### config.mk
export PLATFORM = asap7
export DESIGN_NAME = intersection_phase_ctrl
export DESIGN_NICKNAME = d
export VERILOG_FILES = /design/src/rtl/intersection_phase_ctrl.sv
export SDC_FILE = /design/constraint.sdc
export NUM_CORES = 1
export LEC_CHECK = 0
export ABC_AREA = 1
export BUFFER_PORTS_ARGS = -buffer_cell BUFx2_ASAP7_75t_R
export CAP_MARGIN = 20
export CORE_ASPECT_RATIO = 0.7
export CORE_MARGIN = 1.2
export CORE_UTILIZATION = 45
export CORNER = TC
export CTS_CLUSTER_SIZE = 30
export DETAILED_ROUTE_END_ITERATION = 10
export PLACE_DENSITY = 0.75
export SYNTH_ARGS = -nofsm -noshare
export SYNTH_HDL_FRONTEND = slang
export SYNTH_SLANG_ARGS = --single-unit
### constraint.sdc
# times in ps, capacitances in fF
create_clock -name clk -period 388 [get_ports clk]
set_clock_uncertainty 20 [all_clocks]
set_input_delay 19.4 -clock clk [delete_from_list [all_inputs] [get_ports clk]]
set_output_delay 19.4 -clock clk [all_outputs]
set_load 2 [all_outputs]
### src/rtl/intersection_phase_ctrl.sv
// ---------------------------------------------------------------------------
// intersection_phase_ctrl
//
// Controls the phases of a two-road intersection (main road and side road)
// and a pedestrian crossing. The main road stays green until a side-road car
// or a pedestrian request needs service. Every change of right-of-way goes
// through yellow and then an all-red clearance. Each dwell is timed by one
// shared counter that clears whenever the state changes.
//
// Light encoding per road is one-hot: RED=100, GREEN=010, YELLOW=001.
//
// Ports
//   clk         in   1  clock, rising edge
//   rst         in   1  synchronous reset, active-high
//   side_car    in   1  side-road vehicle sensor (level)
//   ped_req     in   1  pedestrian button (pulse of any width)
//   main_light  out  3  main-road light, decoded from state
//   side_light  out  3  side-road light, decoded from state
//   ped_walk    out  1  walk signal, high only while in PW
//   ped_ack     out  1  registered pulse, high on the first PW cycle
//   phase       out  3  current state code (MG=0 .. PW=6)
// ---------------------------------------------------------------------------
module intersection_phase_ctrl #(
   parameter int MG_MIN    = 8,
   parameter int Y_TIME    = 3,
   parameter int AR_TIME   = 2,
   parameter int SG_TIME   = 6,
   parameter int WALK_TIME = 5,
   parameter int TW        = 8
) (
   input  logic       clk,
   input  logic       rst,
   input  logic       side_car,
   input  logic       ped_req,
   output logic [2:0] main_light,
   output logic [2:0] side_light,
   output logic       ped_walk,
   output logic       ped_ack,
   output logic [2:0] phase
);

   typedef enum logic [2:0] {
      S_MG  = 3'd0,
      S_MY  = 3'd1,
      S_AR1 = 3'd2,
      S_SG  = 3'd3,
      S_SY  = 3'd4,
      S_AR2 = 3'd5,
      S_PW  = 3'd6,
      S_BAD = 3'd7
   } state_t;

   localparam logic [2:0] RED    = 3'b100;
   localparam logic [2:0] GREEN  = 3'b010;
   localparam logic [2:0] YELLOW = 3'b001;

   // A dwell of N cycles ends on the cycle in which the timer reads N-1.
   localparam logic [TW-1:0] MG_LAST   = TW'(MG_MIN - 1);
   localparam logic [TW-1:0] Y_LAST    = TW'(Y_TIME - 1);
   localparam logic [TW-1:0] AR_LAST   = TW'(AR_TIME - 1);
   localparam logic [TW-1:0] SG_LAST   = TW'(SG_TIME - 1);
   localparam logic [TW-1:0] WALK_LAST = TW'(WALK_TIME - 1);

   state_t          state_reg, state_next;
   logic [TW-1:0]   timer_reg, timer_next;
   logic            ped_pending_reg, ped_pending_next;
   logic            ped_ack_reg, ped_ack_next;
   logic            enter_pw;

   // Next-state logic
   always_comb begin
      state_next = state_reg;
      case (state_reg)
         S_MG:  if (timer_reg == MG_LAST && (side_car || ped_pending_reg))
                   state_next = S_MY;
         S_MY:  if (timer_reg == Y_LAST)    state_next = S_AR1;
         // Pedestrians take priority over the side road when both are waiting.
         S_AR1: if (timer_reg == AR_LAST)   state_next = ped_pending_reg ? S_PW : S_SG;
         S_SG:  if (timer_reg == SG_LAST)   state_next = S_SY;
         S_SY:  if (timer_reg == Y_LAST)    state_next = S_AR2;
         S_AR2: if (timer_reg == AR_LAST)   state_next = S_MG;
         S_PW:  if (timer_reg == WALK_LAST) state_next = S_AR2;
         default:                           state_next = S_AR2;
      endcase
   end

   // Dwell timer: restarts on any state change. In MG it parks at MG_LAST so
   // the demand check stays armed while the main road rests on green.
   always_comb begin
      timer_next = timer_reg + 1'b1;
      if (state_next != state_reg)
         timer_next = '0;
      else if (state_reg == S_MG && timer_reg == MG_LAST)
         timer_next = timer_reg;
   end

   assign enter_pw = (state_reg == S_AR1) && (state_next == S_PW);

   // A button press in the same cycle as the clear keeps the request alive,
   // so a press during the walk entry is served on the following round.
   assign ped_pending_next = ped_req | (ped_pending_reg & ~enter_pw);
   assign ped_ack_next     = enter_pw;

   always_ff @(posedge clk) begin
      if (rst) begin
         state_reg       <= S_AR2;
         timer_reg       <= '0;
         ped_pending_reg <= 1'b0;
         ped_ack_reg     <= 1'b0;
      end else begin
         state_reg       <= state_next;
         timer_reg       <= timer_next;
         ped_pending_reg <= ped_pending_next;
         ped_ack_reg     <= ped_ack_next;
      end
   end

   // Light decode from the registered state
   always_comb begin
      main_light = RED;
      side_light = RED;
      case (state_reg)
         S_MG:    main_light = GREEN;
         S_MY:    main_light = YELLOW;
         S_SG:    side_light = GREEN;
         S_SY:    side_light = YELLOW;
         default: begin
            main_light = RED;
            side_light = RED;
         end
      endcase
   end

   assign ped_walk = (state_reg == S_PW);
   assign ped_ack  = ped_ack_reg;
   assign phase    = state_reg;

endmodule

Word-level counts from Yosys, hierarchy flattened
Cells that the tools add are included.
Word-level totals
  bits in registers: 13
  output and inout bits: 11
Operators by class
  equality and inequality tests: 13
  bitwise gates (word level): 3
  reduce and logical (&&, ||, !) cells: 6
  $add $sub $neg: 1
  multiplexer cells: 11
Operators by type and width (number)
  equality test 8 x 3 -> 1 bit (second input constant): 3
  two-way mux 3 bit: 8
  case mux 3 bit (7 select lines): 1
  equality test 3 bit (second input constant): 4
  case mux 3 bit (2 select lines): 2
  adder 8 x 1 -> 8 bit (second input constant): 1
  equality test 8 x 1 -> 1 bit (second input constant): 1
  equality test 8 x 2 -> 1 bit (second input constant): 1
  equality test 3 x 2 -> 1 bit (second input constant): 2
  equality test 3 x 1 -> 1 bit (second input constant): 1
  logical AND 1 bit: 3
  logical NOT 3 bit: 1
  inequality test 3 bit: 1
  OR reduction 2 bit: 1
  bitwise AND 1 bit: 1
  logical OR 1 bit: 1
  NOT 1 bit: 1
  OR 1 bit: 1

Logic depth before layout (Yosys ltp)
Gate-level depths: netlist of run 1.
  depth after elaboration: 9
  depth in mapped cells: 11
  mapped depth without buffers: 9

Worst setup path before layout of run 1
No wires, ideal clock.
  kind: register to register
  start point: register state_reg[2] (netlist: phase[2])
  end point: register timer_reg[0]
  cell stages (with the launch flop): 11
  path slack: 84.3 ps
  setup time: 20.6 ps
  data arrival time: 263.1 ps
  period minus slack after synthesis: 303.7 ps
  cells stage by stage: DFFHQNx1 INVx6 AND3x1 BUFx6f OAI21x1 NAND2x2 NOR2x2 NOR2x1 OAI21x1 BUFx12f NOR3x2
Between the ends
  longest elaborated chain between the ends: 4
  elaborated cells between the ends (all ways): 18
  those cells by class: 7 x eq/ne; 8 x mux; 3 x reduce/logical
RTL lines
  from (decl): RTL line 64  | state_t state_reg, state_next;
  from (signal assigned): RTL line 111  | state_reg <= state_next;
  equality test 3 bit
  via ped_walk: RTL line 37  | output logic ped_walk,
  case mux 3 bit (7 select lines): RTL line 73  | case (state_reg)
  inequality test 3 bit: RTL line 91  | if (state_next != state_reg)
  OR reduction 2 bit (no line)
  to (signal assigned): RTL line 112  | timer_reg <= timer_next;
  to (decl): RTL line 65  | logic [TW-1:0] timer_reg, timer_next;
The timed path passes the listed nets, and every way through them passes these cells.
A chain may end at the register's enable or synchronous reset.

Worst setup path after layout of run 1
  start point: register state_reg[0] (netlist: phase[0])
  end point: register timer_reg[4]
Between the ends
  longest elaborated chain between the ends: 4
  elaborated cells between the ends (all ways): 18
  those cells by class: 7 x eq/ne; 8 x mux; 3 x reduce/logical
RTL lines (RTL line)
  equality test 3 bit (tied with other cells): 73
  case mux 3 bit (7 select lines): 73
  inequality test 3 bit: 91
  OR reduction 2 bit (no line)
Several ways; a longest one is shown, not always the timed one.

==> impl_metrics.yaml, run 1 <==
run_status:
  status: "complete, no violations"
clocking:
  numClockSinks: 13
  ctsHtreeMaxLevel: 1
  cts-root-buf: "BUFx2"
  cts_tree: "built"
  cts_made_buffers: 3
  clock_latency_ps: 42
  path_clk_slew_ps: 25
  cts_buffer_depth: 2
pwr:
  comb_power_share_pct: 60.1
  p_switching_w: 0.0001199
  switching_share_pct: 52.37
  power_w: 0.0002290
  p_seq_share_pct: 29.6
  powerDensity_nw_per_um2: 11770
  p_leak_nw: 16.45
  vdd_ir_drop_max_v: 0.002860
  p_int_w: 0.0001090
  clock_power_share_pct: 10.3
floorplanning:
  fp.dieW_um: 9.908
  core_area_sq_um: 36.22
  num_rows: 18
  start_util_pct: 49.03
  fp.dieArea_sq_um: 75.86
  die_h_um: 7.656
  io_pins: 15
timing:
  finalSetupViolCount: 0
  tightestPinTransition_ps: 109.6
  finalHoldViolCount: 0
  rsz0062_at_grt: "false"
  maxSlewViolCount: 0
  fin_crit_ps: 344.5
  max_slew_margin_pct: 65.76
  post-route-period-util_pct: 88.79
  tns_ps: 0
  clock.fmax_mhz: 2903
  fin_ws_ps: 43.50
layout:
  area_growth_syn_to_layout_pct: 9.526
  num-fill-cells: 207
  diodes: 0
  drive_gt1_share_pct: 40.54
  largest_reg_flops: 8
  finalNonFillerCells: 184
  layout_common_cells: "BUFx2, NAND2x1, NOR2x1"
  final_nets: 153
  layout_commonest_cell: "BUFx2"
  fin_util_pct: 53.70
worst_setup_path:
  endpoint_kind: "flip-flop"
  cp_data_arrival_time_ps: 354
  crit_slowest_cell: "DFFHQNx1"
  worstSetupPathType: "reg -> reg"
  r2r_cells: 8
  cp_top_family: "simple AND/OR/NAND/NOR gates"
  crit_chain: "NAND3x1 -> NOR2x1 -> NAND2x1 -> NAND3x1 -> NOR2x2 -> OAI21x1 -> BUFx3 -> NOR3x2"
  timing.critical_path.buf_inv: 1
  required_ps: 397
  start_kind: "flip-flop"
  path_depth: 8
  cpMostUsedCell: "NAND3x1"
  worst-path-max-fanout: 8
  cpPeakStageDelay_ps: 95
routing:
  drt_pass1_iterations: 2
  vias: 1041
  drtIter0Drc: 22
  antenna_left: 0
  via_per_inst: 5.658
  wl_per_cell_um: 1.538
  drc_errors: 0
  wirelength_um: 283
synthesis:
  synthCells: 129
  yosysTopAreaCell: "DFFHQNx1"
  yosysUniqueCellTypes: 26
  ys_seq_area_share_pct: 21.35
  synth_seq_cells: 13
  synth_area_sq_um: 17.76
  avgSynthCellArea_sq_um: 0.1377
  syn_nets: 133
  synth_top_area_share_pct: 21.35
  netlist_top_cells_area: "DFFHQNx1, NOR3x2, NAND2x1, NOR2x1, NOR3x1"
  yosys_warnings: 1
placed_design:
  dp_hpwl_um: 237.9
  io_buffers: 14
  dp_slack_ps: 46.40
  gp_congestion: 0.5623
  dp.cells: 176
global_route:
  track_usage_pct: 4.976
  grt.overflow.total: 0
  grt_pass1_wl_um: 470
  grt_pass1_vias: 996
  grt_max_degree: 9
job:
  maxCapViolCount: 0
worst_hold_path:
  hold_class: "in -> reg"
  hold_depth: 4
[metrics by stage]
stage / instance area (sq um) / hold WS, ps
floorplan: 17.76 / -3.329
global placement: 18.87 / 20.34
detailed placement: 18.87 / 21.13
CTS: 19.45 / 7.283
global route: 19.45 / 6.671
finish: 19.45 / 7.090
[synthesized netlist by cell type]
master and number:
XOR2x2 3, BUFx12f 2, NAND2x2 4, NAND3x1 4, BUFx6f 2, OR3x1 3, AO21x1 3, OR2x2 1
INVx6 1, OAI21x1 5, OA21x2 2, XNOR2x2 1, INVx8 1, NAND2x1 20, AND3x1 3, AND2x2 6
NOR3x2 9, AOI21x1 2, BUFx16f 1, NOR3x1 6, NOR2x1 17, DFFHQNx1 13, BUFx3 1, INVx2 2
INVx1 12, NOR2x2 5
[layer usage]
layer / track usage, % / routed length [um] / vias up / part of all wire [%]
M7: 0 / 0 / - / 0
M6: 0 / 0 / 0 / 0
M5: 2.773 / 12 / 0 / 4.2
M4: 1.116 / 26 / 10 / 9.2
M3: 8.197 / 116 / 55 / 41
M2: 12.42 / 128 / 545 / 45
M1: - / - / 431 / -
[logic make-up (layout without fill, tap and decap cells)]
logic type	after synthesis	count (layout)	share of synthesized area, %
xor+xnor	4	4	3.612
flops	13	13	21.35
buf+inv	22	41	11.99
compound gates	12	12	7.225
simple gates	78	78	55.83
[power by group through the flow]
stage | Combinational (W) | Clock [W] | Sequential [W]
6_report | 0.000138 | 0.0000237 | 0.0000677
5_1_grt | 0.000145 | 0.0000250 | 0.0000685
4_1_cts | 0.000139 | 0.0000237 | 0.0000677
3_5_place_dp | 0.000137 | 0 | 0.0000696
3_3_place_gp | 0.000137 | 0 | 0.0000688
2_1_floorplan | 0.000142 | 0 | 0.0000632
[worst paths after layout]
kind         slack, ps            start               to
max                 44         phase[0]     timer_reg[4]
min                  7          ped_req  ped_pending_reg
max reg2reg         44         phase[0]     timer_reg[4]
min reg2reg         65  ped_pending_reg          ped_ack
[worst reg2reg max path: cells and delay by family (launching register included)]
kind / cells / stage delay [ps]
compound gates: 1 / 11
buf+inv: 1 / 42
flops: 1 / 95
simple gates: 6 / 164
[cell type report]
class                      instances  area, sq um  share of cell area [%]
multi-input combinational         94        11.84                   60.87
tap                               36        1.050                   5.397
timing repair buffer              21        1.575                   8.096
inverter                          16       0.9040                   4.648
clock buffer                       4       0.2916                   1.499
sequential                        13        3.791                   19.49
[timing repair]
item | CTS | global route
resized for setup | 0 | 0
endpoints found under the hold margin | 4 | 0
hold buffers | 4 | 0
setup buffers | 0 | 0
Power figures use the tool's default switching activity.
==> run 2, diff against run 1 <==
Settings changed: CORE_UTILIZATION 45 to 25, PLACE_DENSITY 0.75 to 0.52.
==> run 2 against run 1 <==
Net effect: die area rose by 55%; critical path depth is 1 higher; register-to-register slack gained 5 ps; routed wire length rose by 3.2%; sequential cell count is the same; critical endpoint is now timer_reg[2]; largest power group unchanged.
==> impl_metrics.yaml, run 2 (synthesized netlist as in run 1, its figures left out) <==
run_status:
  status: "complete, no violations"
global_route:
  track_usage_pct: 3.238
  grt_max_degree: 9
  grt.overflow.total: 0
  grt_pass1_vias: 1063
  grt_pass1_wl_um: 487
pwr:
  power_w: 0.0002317
  powerDensity_nw_per_um2: 11610
  p_leak_nw: 16.58
  vdd_ir_drop_max_v: 0.002069
layout:
  final_nets: 154
  layout_common_cells: "BUFx2, NAND2x1, NOR2x1"
  layout_commonest_cell: "BUFx2"
  largest_reg_flops: 8
  diodes: 0
  area_growth_syn_to_layout_pct: 12.32
  finalNonFillerCells: 199
  drive_gt1_share_pct: 40.94
  fin_util_pct: 29.58
clocking:
  numClockSinks: 13
  cts_tree: "built"
  clock_latency_ps: 42
  cts_buffer_depth: 2
  ctsHtreeMaxLevel: 1
  cts_made_buffers: 3
  cts-root-buf: "BUFx2"
  post-cts-setup-buffer-count: 0
  path_clk_slew_ps: 26
floorplanning:
  core_area_sq_um: 67.43
  start_util_pct: 26.33
  fp.dieArea_sq_um: 117.9
  io_pins: 15
  fp.dieW_um: 12.47
  num_rows: 25
  die_h_um: 9.451
timing:
  tightestPinTransition_ps: 115.5
  fin_crit_ps: 339.7
  max_slew_margin_pct: 63.90
  whs_ps: 7.562
  maxSlewViolCount: 0
  clock.fmax_mhz: 2944
  post-route-period-util_pct: 87.55
  finalSetupViolCount: 0
  rsz0062_at_grt: "false"
  finalHoldViolCount: 0
  tns_ps: 0
worst_setup_path:
  required_ps: 397
  start_kind: "flip-flop"
  endpoint_kind: "flip-flop"
  worstSetupPathType: "reg -> reg"
  worst-path-max-fanout: 8
  cp_data_arrival_time_ps: 349
routing:
  drc_errors: 0
  wl_per_cell_um: 1.467
  antenna_left: 0
  vias: 1073
  drtIter0Drc: 20
  drt_pass1_iterations: 2
  wirelength_um: 292
  via_per_inst: 5.392
placed_design:
  dp_hpwl_um: 248.5
  gp_congestion: 0.5300
  dp.cells: 191
  io_buffers: 14
worst_hold_path:
  hold_class: "in -> reg"
job:
  maxCapViolCount: 0
## run 2: changes by cell type in the layout (fill, tap and decap cells not counted)
cell / change
BUFx3: +1
## run 2: metal layers
| layer | vias up | wire length, um | track usage (%) |
|---|---|---|---|
| M4 | 15 | 19 | 0.5498 |
| M6 | 0 | 0 | 0 |
| M2 | 573 | 135 | 8.177 |
| M3 | 49 | 126 | 5.618 |
| M1 | 436 | - | - |
| M5 | 0 | 11 | 1.466 |
| M7 | - | 0 | 0 |
## run 2: final timing paths
kind | start | to | slack, ps | cells after the start
worst max-delay path | phase[1] | timer_reg[2] | 48 | 9
worst min register to register | ped_pending_reg | ped_ack | 59 | 2
worst max register to register | phase[1] | timer_reg[2] | 48 | 9
worst min-delay path | ped_req | ped_pending_reg | 8 | 4
## run 2: cell type report
type                    instances  area, sq um
flip-flops and latches         13        3.791
clock buffers                   4       0.2916
repair buffers                 22        1.662
well taps                      50        1.458
fillers                       314        47.49
inverters                      16       0.9040
multi-input cells              94        11.84
## run 2: where the power goes
part	total, W	internal [W]	switching, W
Clock	0.0000238	0.0000105	0.0000134
Sequential	0.0000652	0.0000515	0.0000137
Combinational	0.000143	0.0000489	0.0000938
## run 2: metrics by stage
| step | setup WS, ps | cell area (sq um) |
|---|---|---|
| 5_1_grt | 32.89 | 19.95 |
| 3_3_place_gp | 53.11 | 19.36 |
| 4_1_cts | 47.49 | 19.95 |
| 6_report | 48.29 | 19.95 |
| 2_1_floorplan | 84.28 | 17.76 |
| 3_5_place_dp | 47.34 | 19.36 |
## run 2: worst max-delay path, stage by stage, from the launching register on
cell and delay, ps:
DFFHQNx1 103, INVx8 18, NAND3x1 34, NOR2x1 21
NAND2x1 22, NAND3x1 20, NOR2x2 13, OAI21x1 11
BUFx3 41, NOR3x2 15
## run 2: repair_timing
action	CTS	global route
hold endpoints to repair	4	0
resized for setup	0	0
hold buffers	4	0
